### src/rtl/l2_way_alloc.sv
// l2_way_alloc: per-set tree pseudo-LRU and victim selection for a 4-way L2
module l2_way_alloc #(
  parameter int IDX_W = 3
) (
  input  logic             clk,
  input  logic             reset,
  input  logic [IDX_W-1:0] index,
  input  logic             valid0,
  input  logic             valid1,
  input  logic             valid2,
  input  logic             valid3,
  input  logic             hit0,
  input  logic             hit1,
  input  logic             hit2,
  input  logic             hit3,
  input  logic             access,
  input  logic             fill_req,
  input  logic             fill_done,
  output logic [1:0]       victim_way,
  output logic             victim_valid,
  output logic             busy
);
  localparam int SETS = 2 ** IDX_W;
  typedef enum logic {IDLE, WAIT} state_t;
  state_t state, state_nxt;
  logic [SETS-1:0][2:0] plru, plru_nxt;
  logic [IDX_W-1:0] alloc_idx;
  logic [3:0] valid, hit;
  logic [1:0] hit_way, pick;
  // bit order is {b2, b1, b0}; touching points the tree away from way w
  function automatic logic [2:0] touch(input logic [2:0] b, input logic [1:0] w);
    return w[1] ? {~w[0], b[1], 1'b0} : {b[2], ~w[0], 1'b1};
  endfunction
  function automatic logic [1:0] walk(input logic [2:0] b);
    return b[0] ? {1'b1, b[2]} : {1'b0, b[1]};
  endfunction
  assign valid = {valid3, valid2, valid1, valid0};
  assign hit = {hit3, hit2, hit1, hit0};
  assign busy = state == WAIT;
  assign victim_valid = busy;
  always_comb begin
    hit_way = hit[0] ? 2'd0 : hit[1] ? 2'd1 : hit[2] ? 2'd2 : 2'd3;
    pick = !valid[0] ? 2'd0 : !valid[1] ? 2'd1 : !valid[2] ? 2'd2 :
           !valid[3] ? 2'd3 : walk(plru[index]);
  end
  // the fill touch is applied after the hit touch so it wins on a shared set
  always_comb begin
    state_nxt = state;
    plru_nxt = plru;
    if (access && |hit) plru_nxt[index] = touch(plru_nxt[index], hit_way);
    if (state == WAIT && fill_done) begin
      plru_nxt[alloc_idx] = touch(plru_nxt[alloc_idx], victim_way);
      state_nxt = IDLE;
    end
    if (state == IDLE && fill_req) state_nxt = WAIT;
  end
  always_ff @(posedge clk) begin
    if (reset) begin
      state <= IDLE;
      plru <= '0;
      victim_way <= '0;
      alloc_idx <= '0;
    end else begin
      state <= state_nxt;
      plru <= plru_nxt;
      if (state == IDLE && fill_req) begin
        alloc_idx <= index;
        victim_way <= pick;
      end
    end
  end
endmodule

### config.mk
export PLATFORM = ihp-sg13g2
export DESIGN_NAME = l2_way_alloc
export DESIGN_NICKNAME = d
export VERILOG_FILES = /design/src/rtl/l2_way_alloc.sv
export SDC_FILE = /design/constraint.sdc
export NUM_CORES = 1
export LEC_CHECK = 0
export BUFFER_PORTS_ARGS = -buffer_cell sg13g2_buf_2
export CAP_MARGIN = 20
export CORE_MARGIN = 24
export CORE_UTILIZATION = 45
export CTS_BUF_LIST = sg13g2_buf_4 sg13g2_buf_8
export DETAILED_ROUTE_END_ITERATION = 12
export SLEW_MARGIN = 20
export SYNTH_ARGS = -nofsm -noshare
export SYNTH_HDL_FRONTEND = slang
export SYNTH_SLANG_ARGS = --single-unit
### constraint.sdc
create_clock -name clk -period 2 [get_ports clk]
set_input_delay 0.1 -clock clk [delete_from_list [all_inputs] [get_ports clk]]
set_output_delay 0.1 -clock clk [all_outputs]
set_load 0.05 [all_outputs]
; ---- Word-level counts from Yosys, hierarchy flattened
; Index checks and enable logic that the tools add are counted.
[word_totals]
register_bits = 30
inputBits = 16
out_inout_bits = 4
[op_classes]
n_lt_le_gt_ge = 4
mux = 24
bitwise_logic = 3
n_reduce_logical = 7
[op_table]
columns = op, n
row1 = $bwmux 24, 2
row2 = $mux 24, 2
row3 = $bmux 3 s3, 2
row4 = $demux 3 s3, 2
row5 = $mux 3, 6
row6 = $mux 2, 7
row7 = $lt 3x4->1 const B, 2
row8 = $ge 3x1->1 const B, 2
row9 = $logic_and 1x1->1, 5
row10 = $reduce_or 4->1, 1
row11 = $mux 1, 3
row12 = $not 1->1, 3
row13 = $reduce_bool 2->1, 1

; ---- Logic depth before layout (Yosys ltp)
; Gate-level depths: netlist (run 1).
[depth]
word_depth = 12
mapped_depth = 9
ltp_nobuf = 7

; ---- Worst setup path before layout (run 1)
; Ideal clock, no wire load.
[synth_path]
path_kind = input to register
startpoint = in hit0
endpoint = reg plru[10] (netlist bit)
setup_time_ns = 0.131
arrival_ns = 1.380
required_time_ns = 1.869
path_slack_ns = 0.489
path_stages = 8
path_cell_list = buf_8 nor4_2 nor3_2 mux2_1 a221oi_1 nand4_1 o21ai_1 o21ai_1
[synth_between]
elab_chain_len = 10
word_cells_on_any_way = 12
classes_between = 9 x mux / 1 x bitwise / 2 x reduce/logical
[synth_rtl]
columns = item, line_no
row1 = from (decl), 12  ; input logic hit0,
row2 = $mux 2, 42  ; hit_way = hit[0] ? 2'd0 : hit[1] ? 2'd1 : hit[2] ? 2'd2 : 2'd3;
row3 = $not 1->1, 32  ; return w[1] ? {~w[0], b[1], 1'b0} : {b[2], ~w[0], 1'b1};
row4 = $mux 3, 32
row5 = $bwmux 24, 50  ; if (access && |hit) plru_nxt[index] = touch(plru_nxt[index], hit_way);
row6 = $mux 24 (*), 50
row7 = $bmux 3 s3, 52  ; plru_nxt[alloc_idx] = touch(plru_nxt[alloc_idx], victim_way);
row8 = $mux 3 (not written as such), 52
row9 = $mux 3, 32
row10 = $bwmux 24, 52
row11 = $mux 24 (*), 51  ; if (state == WAIT && fill_done) begin
row12 = to (signal assigned), 65  ; plru <= plru_nxt;
row13 = to (decl), 26  ; logic [SETS-1:0][2:0] plru, plru_nxt;
; Every way passes the cells marked *; elsewhere a longest branch is shown, timed or not. The select of a mux whose other input is x is not followed.
; A chain may end at the register's enable or synchronous reset.

; ---- Worst setup path in the final report (run 1)
[layout_path]
startpoint = reg plru[13] (netlist bit)
endpoint = reg plru[4] (netlist bit)
[layout_between]
elab_chain_len = 10
[layout_rtl]
columns = item, line_no
row1 = $bmux 3 s3, 50
row2 = $mux 3 (not written as such), 50
row3 = $mux 3, 32
row4 = $bwmux 24, 50
row5 = $mux 24 (*), 50
row6 = $bmux 3 s3, 52
row7 = $mux 3 (not written as such), 52
row8 = $mux 3, 32
row9 = $bwmux 24, 52
row10 = $mux 24 (*), 51
; Marks and branches as above.

==> results, run 1 <==
- The post-route fraction of the period consumed by the critical path is 0.7888.
- For the worst setup path, the data required time is 2.11 ns.
- The final number of hold-violating endpoints is 0.
- Setup repair after global routing left no endpoint under its margin.
- The total number of cells along the worst setup path is 8.
- The mean instance size in the synthesized netlist is 14.04 um2.
- In this run the power spent charging and discharging nets is 0.0002864 W.
- The number of antenna violations at the first check in global routing is 0.
- The core region is 0.009480 mm2.
- In this run the cell area of the synthesized design comes to 0.004536 mm2.
- The clock root buffer is sg13g2_buf_4.
- The power density over the cells is 265.8 mW/mm2.
- The number of stages on the worst hold path is 3.
- The total setup buffers inserted after CTS is 0.
- The Metal4 wirelength from detailed routing is 588 um.
- The worst hold path class is input pin to register.
- The longest clock path from root to sink contains 2 buffers.
- The internal power component is 0.001086 W.
- The count of nets left with antenna violations after detail routing is 0.
- The effective utilization at floorplan is 0.4785.
- The count of final max-slew check failures is 0.
- The summed negative setup slack over all endpoints is 0 ns.
- The filler cells instantiated in the layout total 568.
- The share of synthesized area in the top cell type comes to 0.3240.
- The number of cells traversed by the worst register-to-register path is 8.
- In this run, distinct cell masters in the synthesized netlist total 33.
- The worst setup path is launched from a register.
- The share of cells above drive strength 1 is 0.1106.
- The clock arrives with 0.009145 ns of skew.
- The number of buffers inserted for hold repair after clock tree synthesis is 0.
- The maximum VDD drop is 3.170 mV.
- The area of all sequential standard cells is 0.001470 mm2.
- The aggregate global-route resource usage is 0.06869.
- The routed length per instance is 26.86 um.
- The vertical extent of the die is 148.4 um.
- On the worst path, the slowest cell contributes a delay of 0.25 ns.
- The die is 148.4 um wide.
- Setup violations remaining at the end of the flow were counted as 0.
- The iteration count of the initial detailed-routing pass is 4.
- After the first detailed-routing iteration, the DRC count stood at 175.
- Detailed routing placed a total of 4.998 mm of wire on Metal3.
- The die covers 0.02202 mm2.
- Entering global routing, the biggest net connects 9 pins.
- The flow ran to the end, and the final reports show no timing, DRC or antenna violations.
- Along the worst path, the maximum fanout reaches 4.
- The number of global-route vias before repair is 2613.
- Walking the worst path, the cells encountered are mux2_1 > mux2_1 > a221oi_1 > or4_1 > nand4_1 > o21ai_1 > buf_2 > o21ai_1.
- The placer congestion estimate is 0.5561.
- The leakage power figure is 284.7 nW.
- Data on the critical path arrives at its endpoint at 1.68 ns.
- After detailed routing, the number of vias per cell comes to 6.442.
- The flip-flop and latch count after synthesis is 30.
- The number of max-fanout violations in the final report is 0.
- For this run, the top clock speed supported by timing is 633.9 MHz.
- The total of warnings raised by yosys is 1.
- The slowest stage cell on the critical path is sg13g2_o21ai_1.
- The post-detailed-placement half-perimeter wirelength is 8.706 mm.
- Together, buffers and inverters on the worst path number 1.
- The number of input and output port buffers inserted is 19.
- The net count of the finished layout is 414.
- In this run the core area contains 25 standard-cell rows.
- The clock network fraction of design power is 0.232.
- The clock transition time at the flip-flop clock pins of the worst setup and hold paths is 0.04 ns.
- The number of gates resized after cts is 0.
- TritonCTS built the clock tree.
- The post-route total power is 0.001373 W.
- The global-route wire length before repair is 16.83 mm.
- The final antenna diode count is 0.
- The number of sinks handled by clock tree synthesis is 30.
- The fraction of power consumed by combinational cells is 0.147.
- The slew at the pin closest to its max-slew limit is 0.3357 ns.
- STA classifies the critical path endpoint as a register.
- The cell type group with the largest total delay on the critical path is compound AO/OA/AOI/OAI gates.
- In this run the count of I/O pins placed on the die edge is 20.
- The synthesized instance count is 323.
- For this run, the register share of the synthesized area comes to 0.3240.
- The area of combinational cells with multiple inputs is 0.002821 mm2.
- The final wirelength is 10.69 mm.
- The tap cell count is 0.
- The DRC violation count after routing is 0.
- The synthesized design spends more area on one cell type than any other, namely sg13g2_dfrbpq_1.
- After layout, the minimum clock period comes to 1.578 ns.
- The portion of total power attributed to sequential cells is 0.621.
- In the synthesized netlist the dominant register cell turns out to be sg13g2_dfrbpq_1.
- The layout overhead on the synthesized area is 13.84%.
- The vias after detailed routing is 2564.
- Summed over all layers, the global routing overflow is 0.
- Yosys attributes the largest share of cell area to sg13g2_dfrbpq_1 32%, sg13g2_mux2_1 12%, sg13g2_nand2_1 6.2%.
- The insertion delay to the later sink of the worst-skew pair is 0.23 ns.
- The post-route worst hold slack is 0.06656 ns.
- The classification of the worst setup path is register to register.
- In this run, CTS created clock tree buffers numbering 9.
- The tool flagged a number of max-cap violations equal to 0.
- The H-tree was split into 3 levels.
- The switching share of power is 0.2087.
- In this run the tightest slew margin relative to its limit is 0.8661.
- The Metal2 routed wirelength after detailed routing is 5.095 mm.
-- path summary, 6_finish.rpt --
path	from	end	slack, ns
hold / removal	valid2	victim_way[0]$_SDFFE_PP0P_	0.07
setup / recovery	plru[13]$_SDFF_PP0_	plru[4]$_SDFF_PP0_	0.42
hold reg to reg	alloc_idx[2]$_SDFFE_PP0P_	alloc_idx[2]$_SDFFE_PP0P_	0.35
setup reg to reg	plru[13]$_SDFF_PP0_	plru[4]$_SDFF_PP0_	0.42
-- registers in the layout, summed over array words and instances (netlist names) --
signal and flops:
plru 24, alloc_idx 3, busy 1, victim_way 2
-- worst reg2reg max path: cells and delay by family, from the launching register on --
family / cells / stage delay (ns)
compound gates: 3 / 0.54
mux: 2 / 0.28
simple gates: 2 / 0.28
flops: 1 / 0.20
buf+inv: 1 / 0.16
-- cell usage after synthesis (5+ instances only) --
cell type / n
sg13g2_mux2_2: 6
sg13g2_nor2_1: 33
sg13g2_nand2b_1: 7
sg13g2_a221oi_1: 8
sg13g2_nor4_1: 5
sg13g2_inv_1: 14
sg13g2_nor3_1: 7
sg13g2_nand3b_1: 7
sg13g2_nor2b_1: 8
sg13g2_nand4_1: 6
sg13g2_nand3_1: 9
sg13g2_dfrbpq_1: 30
sg13g2_and2_1: 11
sg13g2_a21o_1: 5
sg13g2_buf_1: 14
sg13g2_nand2_1: 39
sg13g2_mux2_1: 30
sg13g2_o21ai_1: 28
sg13g2_a21oi_1: 28
-- cell usage in the layout, fill, tap and decap left out, types with 2 or more instances in the layout --
cell / netlist / routed
sg13g2_mux2_2: 6 / 6
sg13g2_nand2_1: 39 / 39
sg13g2_nand2b_1: 7 / 7
sg13g2_nand3b_1: 7 / 7
sg13g2_mux4_1: 2 / 2
sg13g2_buf_2: 4 / 21
sg13g2_a221oi_1: 8 / 8
sg13g2_and4_1: 3 / 3
sg13g2_mux2_1: 30 / 30
sg13g2_a21oi_1: 28 / 28
sg13g2_buf_4: 0 / 10
sg13g2_nor4_2: 2 / 2
sg13g2_o21ai_1: 28 / 28
sg13g2_nor4_1: 5 / 5
sg13g2_nand3_1: 9 / 9
sg13g2_nor3_1: 7 / 7
sg13g2_nand4_1: 6 / 6
sg13g2_nor2b_1: 8 / 8
sg13g2_a22oi_1: 4 / 4
sg13g2_or4_2: 2 / 2
sg13g2_nor3_2: 2 / 2
sg13g2_buf_1: 14 / 32
sg13g2_a21o_1: 5 / 5
sg13g2_inv_1: 14 / 16
sg13g2_dfrbpq_1: 30 / 30
sg13g2_or2_1: 2 / 2
sg13g2_or4_1: 2 / 2
sg13g2_tiehi: 1 / 30
sg13g2_nor2_1: 33 / 33
sg13g2_and2_1: 11 / 11
-- layer usage --
layer	track usage	part of all wire	vias up
Metal1	-	-	1296
Metal2	0.1641	0.48	1165
Metal3	0.1136	0.47	101
Metal4	0.002939	0.055	2
Metal5	0	0.00084	-
-- area by class of cell --
class | instances | share of cell area
multi-input combinational | 259 | 0.5464
timing repair buffer | 54 | 0.08468
clock inverter | 2 | 0.002108
sequential | 30 | 0.2846
inverter | 14 | 0.01476
clock buffer | 9 | 0.02530
tie | 30 | 0.04216
-- metrics by stage --
step / util / area (um2) / instances / setup slack [ns]
floorplan: - / 4746 / 352 / 0.4892
global placement: 0.5298 / 5022 / 387 / 0.2838
detailed placement: 0.5298 / 5022 / 387 / 0.2398
CTS: 0.5447 / 5164 / 398 / 0.4664
global route: 0.5447 / 5164 / 398 / 0.2988
finish: 0.5447 / 5164 / 398 / 0.4223
-- kinds of logic (layout without fill, tap and decap cells) --
group | Yosys count | in the layout | synth area share
and+or+nand+nor | 147 | 147 | 0.2944
AOI/OAI and AO/OA | 73 | 73 | 0.1612
other | 1 | 30 | 0.001600
muxes | 38 | 38 | 0.1632
xor gates and xnor gates | 1 | 1 | 0.003200
DFF | 30 | 30 | 0.3240
buffers and inverters | 33 | 79 | 0.05240
-- power by group through the flow --
stage	Combinational, W	Clock (W)	Sequential [W]
floorplan	0.000136	0	0.000859
global placement	0.000197	0	0.000860
detailed placement	0.000198	0	0.000861
CTS	0.000199	0.000324	0.000852
global route	0.000221	0.000353	0.000853
finish	0.000202	0.000319	0.000852
No activity file was read; power rests on OpenSTA's default activity.
==> run 2, diff against run 1 <==
- clock period: 2 -> 1.6 ns (I/O delays scaled with it)
==> run 2 against run 1 <==
Against the previous run:
- final area rose by 2.8%
- fmax grew 7.8%
- highest routed layer unchanged
- critical endpoint is now plru[20]$_SDFF_PP0_
- core utilization grew 1.6 points
- worst hold slack got worse by 0.018 ns
- sequential share of layout area shrank 0.79 points
- non-clock buffer count rose by 17
- setup slack lost 0.29 ns
- largest power group unchanged
- combinational power increased by 29%
==> results, run 2 (same netlist as run 1, synthesis figures left out) <==
- The flow ran to the end, and the final reports show no timing, DRC or antenna violations.
- The worst setup path is of the register to register kind.
- Buffers inserted during clock tree synthesis total 9.
- The summed negative setup slack over all endpoints is 0 ns.
- Once placement completed, the tool counted placed cells totaling 404.
- Clock-pin slew was measured on the worst setup and hold paths at 0.04 ns.
- The flow inserted 0 tap cells.
- The number of buffers inserted for hold repair after clock tree synthesis is 0.
- The post-route non-filler standard cell count is 415.
- After detailed routing, the total wire length is 10.86 mm.
- The most common cell after layout, fill and taps aside is sg13g2_buf_1.
- The worst setup path is captured at a register.
- The final layout contains 431 nets.
- The detailed router's first-iteration violation count is 171.
- The total setup buffers inserted after CTS is 0.
- The worst hold path begins at valid2.
- The most critical setup path has its startpoint at plru[11]$_SDFF_PP0_.
- At the pin with the least slew margin, the transition time is 0.3352 ns.
- The number of antenna diodes in the final layout is 0.
- The via-per-instance ratio is 6.364.
- The power density over the cells is 324.7 mW/mm2.
- The horizontal die dimension is 148.4 um.
- The routed length per instance is 26.18 um.
- The die covers 0.02202 mm2.
- The clock net in this run drives a total of 30 sinks.
- Setup repair after global routing left no endpoint under its margin.
- The initial utilization of the core area, before any placement, comes to 0.4785.
- The number of global-route vias before repair is 2584.
- The max-slew headroom at the worst pin is 0.8663.
- From synthesis to final layout, the design area changed by 17.08%.
- The number of input and output port buffers inserted is 19.
- The number of cell rows is 25.
- The largest net degree at the start of global routing is 9.
- The maximum achievable frequency is 683.4 MHz.
- After layout, the design draws a total of 0.001725 W.
- The first detailed-routing pass ran for 4 iterations.
- The data arrival at the endpoint of the critical path is 1.57 ns.
- The number of flip-flops in the largest register is 24.
- Summed over all nets, the half-perimeter wirelength after detailed placement is 8.867 mm.
- In this run the worst path has a maximum fanout of 6.
- The count of final setup violators is 0.
- The largest register by flop count is plru.
- The global-route wire length before repair is 16.74 mm.
- Leaving out fill and tap cells, the most frequent cells in the layout are 47 x sg13g2_buf_1, 39 x sg13g2_nand2_1, 33 x sg13g2_nor2_1.
- The insertion delay to the later sink of the worst-skew pair is 0.23 ns.
- After global routing the overflow that remains totals 0.
- The final critical delay including setup and external delays is 1.463 ns.
- In the global route stage, overall resource usage came out at 0.06883.
- In the final layout, the share of cells above drive strength 1 is 0.1108.
- The placer congestion estimate is 0.5174.
- The leakage power figure is 279.6 nW.
- The number of max-fanout violations in the final report is 0.
- The number of levels in the clock H-tree is 3.
- The maximum VDD drop is 2.660 mV.
- The final number of hold-violating endpoints came to 0.
- Across the run, the number of max-cap violations was 0.
- The clock root buffer is sg13g2_buf_4.
- The vertical extent of the die is 148.4 um.
- The count of final max-slew check failures is 0.
- Dividing the final minimum period by the clock period gives 0.9145.
- After detailed routing, the number of remaining DRC violations is 0.
- The buffer levels on the longest clock path is 2.
- At the end of the flow the core is filled with cells to 0.5602.
- For this design the top-level I/O count stands at 20.
- The number of gates resized after cts is 0.
- The data required time at the worst endpoint is 1.71 ns.
- Between clock sinks in the finished design, the worst skew comes to 0.008351 ns.
- The launching point of the worst reg2reg path is plru[11]$_SDFF_PP0_.
- The count of nets left with antenna violations after detail routing is 0.
- The floorplan step defined a core boundary enclosing 0.009480 mm2.
- The number of antenna violations at the first check in global routing is 0.
- The TritonCTS clock tree is built.
- The worst hold path class is input pin to register.
- The final route contains 2641 vias.
- The largest registers in the layout are plru: 24 flops, alloc_idx: 3 flops, victim_way: 2 flops.
- The kind of start point of the critical path is a register.
-- run 2: cell types whose count changed in the layout (fill, tap and decap cells not counted) --
| cell | previous run | this run |
|---|---|---|
| sg13g2_buf_4 | 10 | 11 |
| sg13g2_buf_1 | 32 | 47 |
| sg13g2_buf_8 | 0 | 1 |
-- run 2: worst max-delay path: stages (launching register included) --
cell             delay [ns]
sg13g2_dfrbpq_1        0.20
sg13g2_mux2_1          0.13
sg13g2_mux2_1          0.16
sg13g2_a221oi_1        0.19
sg13g2_nand3b_1        0.11
sg13g2_nand4_1         0.20
sg13g2_o21ai_1         0.15
sg13g2_buf_4           0.14
sg13g2_o21ai_1         0.07
-- run 2: area by class of cell --
| cell class | count | area (um2) |
|---|---|---|
| Inverter | 14 | 76.20 |
| Clock inverter | 2 | 10.89 |
| Clock buffer | 9 | 130.6 |
| Sequential cell | 30 | 1470 |
| Multi-Input combinational cell | 259 | 2821 |
| Timing Repair Buffer | 71 | 584.2 |
| Tie cell | 30 | 217.7 |
| Fill cell | 556 | 4169 |
-- run 2: power by group --
part	switching [W]	internal [W]
combinational	0.000154	0.000107
sequential	0.0000178	0.00105
clock	0.000188	0.000209
total	0.000359	0.00136
-- run 2: per-layer routing --
metal   GRT usage  wire, um
Metal4   0.001679       623
Metal5          0        60
Metal3     0.1140      4902
Metal2     0.1654      5277
-- run 2: final timing paths --
path                                 to  slack [ns]  cells past startpoint
max                 plru[20]$_SDFF_PP0_        0.14                      8
min          victim_way[0]$_SDFFE_PP0P_        0.05                      3
max reg2reg         plru[20]$_SDFF_PP0_        0.14                      8
min reg2reg           busy$_SDFFE_PP0P_        0.36                      2
-- run 2: through the flow --
stage               hold WS (ns)  worst slack (ns)  area (um2)
floorplan                 0.1914            0.1092        4746
CTS                      0.03739            0.1540        5311
global route             0.02997           0.02935        5311
detailed placement        0.2757          -0.01632        5169
finish                   0.04806            0.1368        5311
global placement          0.2712           0.02598        5169
==> run 3, diff against run 2 <==
- BUFFER_PORTS_ARGS: -buffer_cell sg13g2_buf_2 -> -buffer_cell sg13g2_buf_4
- PLACE_DENSITY_LB_ADDON: not set -> 0.05
==> run 3 against run 2 <==
Against the previous run:
- final cell count increased by 0.72%
- register-to-register slack got worse by 0.02 ns
- sequential cell count unchanged
- setup slack got worse by 0.016 ns
- sequential power about the same
- clock power about the same
- wire length increased by 2.9%
- clock skew decreased by 0.0049 ns
- largest power group unchanged
==> results, run 3 (same netlist as run 1, synthesis figures left out) <==
- The flow ran to the end, and the final reports show no timing, DRC or antenna violations.
- The final number of hold-violating endpoints came to 0.
- The total clock buffers created by CTS is 9.
- The portion of total power attributed to sequential cells is 0.612.
- For this block, the routed nets add up to 11.18 mm of wire.
- Hold timing on the final database bottoms out at a slack of 0.04495 ns.
- Traced cell by cell, the critical path runs through mux2_1 > mux2_1 > a221oi_1 > or4_1 > nand4_1 > buf_2 > o21ai_1 > buf_2 > buf_2 > o21ai_1.
- The instance area at placement is 0.005258 mm2.
- The placer congestion estimate is 0.5338.
- The clock network fraction of design power is 0.226.
- The number of primary I/O pins is 20.
- Across the whole layout, storage elements account for 0.001471 mm2.
- The remaining global-route overflow is 0.
- The initial utilization of the core area, before any placement, comes to 0.4785.
- Setup repair after global routing left no endpoint under its margin.
- The finished layout cell area is 0.005452 mm2.
- The clock transition time at the flip-flop clock pins of the worst setup and hold paths is 0.04 ns.
- The clock root buffer is sg13g2_buf_4.
- The die covers 0.02202 mm2.
- The endpoint class of the critical path is a register.
- The number of global-route vias before repair is 2672.
- The number of buffers and inverters on the critical path is 3.
- The library cell used most frequently in the layout, excluding fill and tap cells, is sg13g2_buf_1.
- Once detail routing completed, the nets flagged for antenna violations numbered 0.
- The clock skew is 0.003436 ns.
- The first routing iteration left 192 violations.
- The slowest stage cell on the critical path is sg13g2_dfrbpq_1.
- The horizontal die dimension is 148.4 um.
- The power density over the cells is 319.4 mW/mm2.
- The number of levels in the clock H-tree is 3.
- Timing would allow up to 676.0 MHz.
- In the detailed route, the total length drawn on Metal4 is 665 um.
- Along the worst path, the maximum fanout reaches 3.
- Setup violations remaining at the end of the flow were counted as 0.
- The die is 148.4 um tall.
- The critical path is of the register to register type.
- Among cell families on the critical path, the largest total delay comes from buffers and inverters.
- The design received a total of 0 well taps at floorplan.
- In the layout the commonest cells are 46 x sg13g2_buf_1, 39 x sg13g2_nand2_1, 32 x sg13g2_nor2_1, 30 x sg13g2_mux2_1, 30 x sg13g2_tiehi.
- Measured against its own limit, the worst slew margin works out to 0.8556.
- The via-per-instance ratio is 6.297.
- Across every metal layer, demand over resource in global routing totals 0.07029.
- The data arrival at the endpoint of the critical path is 1.58 ns.
- After legalization and detailed placement, the total HPWL measured 9.026 mm.
- The count of final max-slew check failures came to 0.
- The first TritonRoute pass finished after 4 iterations.
- The final route contains 2632 vias.
- The largest registers in the layout are plru: 24 flops, alloc_idx: 3 flops, victim_way: 2 flops.
- In the final layout, the share of cells above drive strength 1 is 0.1244.
- The internal power component is 0.001380 W.
- Max-cap violations in this run came to 0.
- The first global-routing pass estimated 16.96 mm of wire.
- The number of input and output port buffers inserted is 19.
- The area of combinational cells with multiple inputs is 0.002825 mm2.
- The largest incremental delay on the critical path is 0.20 ns.
- The largest net degree at the start of global routing is 9.
- STA classifies the critical path startpoint as a register.
- For this block, wires on Metal2 add up to 5.134 mm.
- The area growth from synthesis to layout is 20.20%.
- After filler insertion, the fill cell instance count of the layout stands at 561.
- STA puts the critical path data required time at 1.70 ns.
- The maximum VDD drop is 4.029 mV.
- In this run the static leakage power is 268.9 nW.
- The routed length per instance is 26.75 um.
- By instance count, the cell type seen most on the critical path is sg13g2_buf_2.
- The core area is 0.009480 mm2.
- After the last flow step, the layout net total stands at 434.
- The post-route fraction of the period consumed by the critical path is 0.9245.
- The insertion delay to the later sink of the worst-skew pair is 0.23 ns.
- The switching share of power is 0.2076.
- Clock tree synthesis found a total of 30 sinks.
- The share of total power dissipated in combinational logic is 0.161.
- Subtracting the final worst setup slack from the clock period gives 1.479 ns.
- In the routed design, unresolved DRC markers number 0.
- The repair_antennas step left the layout with diodes totalling 0.
- The number of flip-flops in the largest register is 24.
- The Metal3 wirelength from detailed routing is 5.362 mm.
- The net switching power is 0.0003615 W.
- The buffer levels on the longest clock path is 2.
- The number of max-fanout violations in the final report is 0.
- After floorplanning, the core was divided into 25 placement rows.
- The path class of the tightest hold or removal check is input pin to register.
- The slew at the pin closest to its max-slew limit is 0.3620 ns.
- The number of antenna violations at the first check in global routing is 0.
- The number of buffers inserted for hold repair after clock tree synthesis is 0.
- Summed over all failing endpoints, the final setup total negative slack is 0 ns.
- TritonCTS built the clock tree.
- For this run, the share of the core covered by cells in the final layout is 0.5751.
- The largest register by flop count is plru.
[run 3: final timing paths]
path	startpoint	end	slack [ns]	depth (start not counted)
hold reg to reg	busy$_SDFFE_PP0P_	busy$_SDFFE_PP0P_	0.36	2
setup reg to reg	plru[13]$_SDFF_PP0_	plru[4]$_SDFF_PP0_	0.12	10
setup / recovery	plru[13]$_SDFF_PP0_	plru[4]$_SDFF_PP0_	0.12	10
hold / removal	valid2	victim_way[0]$_SDFFE_PP0P_	0.04	3
[run 3: repair_timing]
action | in CTS | in global routing
resized for setup | 0 | 3
setup buffers | 1 | 3
setup endpoints to repair | 3 | 10
pin swaps | 1 | 4
[run 3: final cells by class]
cell class	count	area share
clock buffer	9	0.02396
clock inverter	2	0.001997
inverter	14	0.01398
multi-input combinational	259	0.5181
sequential	30	0.2699
tie	30	0.03993
timing repair buffer	74	0.1321
[run 3: power groups by stage]
stage | clock, W | sequential, W | combinational, W
6_report | 0.000394 | 0.00107 | 0.000281
5_1_grt | 0.000438 | 0.00107 | 0.000304
4_1_cts | 0.000401 | 0.00107 | 0.000271
3_5_place_dp | 0 | 0.00108 | 0.000268
3_3_place_gp | 0 | 0.00108 | 0.000268
2_1_floorplan | 0 | 0.00107 | 0.000169
[run 3: layer usage]
layer   up-vias  part of all wire  track usage
Metal3       95              0.48       0.1206
Metal4        4             0.059     0.005248
Metal1     1337                 -            -
Metal5        -            0.0017            0
Metal2     1196              0.46       0.1599
[run 3: per-stage QoR]
stage | instances | worst slack (ns) | total power, W
floorplan | 352 | 0.1092 | 0.001243
global placement | 403 | -0.1283 | 0.001344
detailed placement | 403 | -0.08211 | 0.001345
CTS | 415 | 0.04062 | 0.001738
global route | 418 | 0.01266 | 0.001811
finish | 418 | 0.1207 | 0.001742
[run 3: worst reg2reg max path, stage by stage (launching register included)]
cell             delay [ns]
sg13g2_dfrbpq_1        0.20
sg13g2_mux2_1          0.12
sg13g2_mux2_1          0.14
sg13g2_a221oi_1        0.19
sg13g2_or4_1           0.15
sg13g2_nand4_1         0.08
sg13g2_buf_2           0.12
sg13g2_o21ai_1         0.08
sg13g2_buf_2           0.12
sg13g2_buf_2           0.10
sg13g2_o21ai_1         0.06
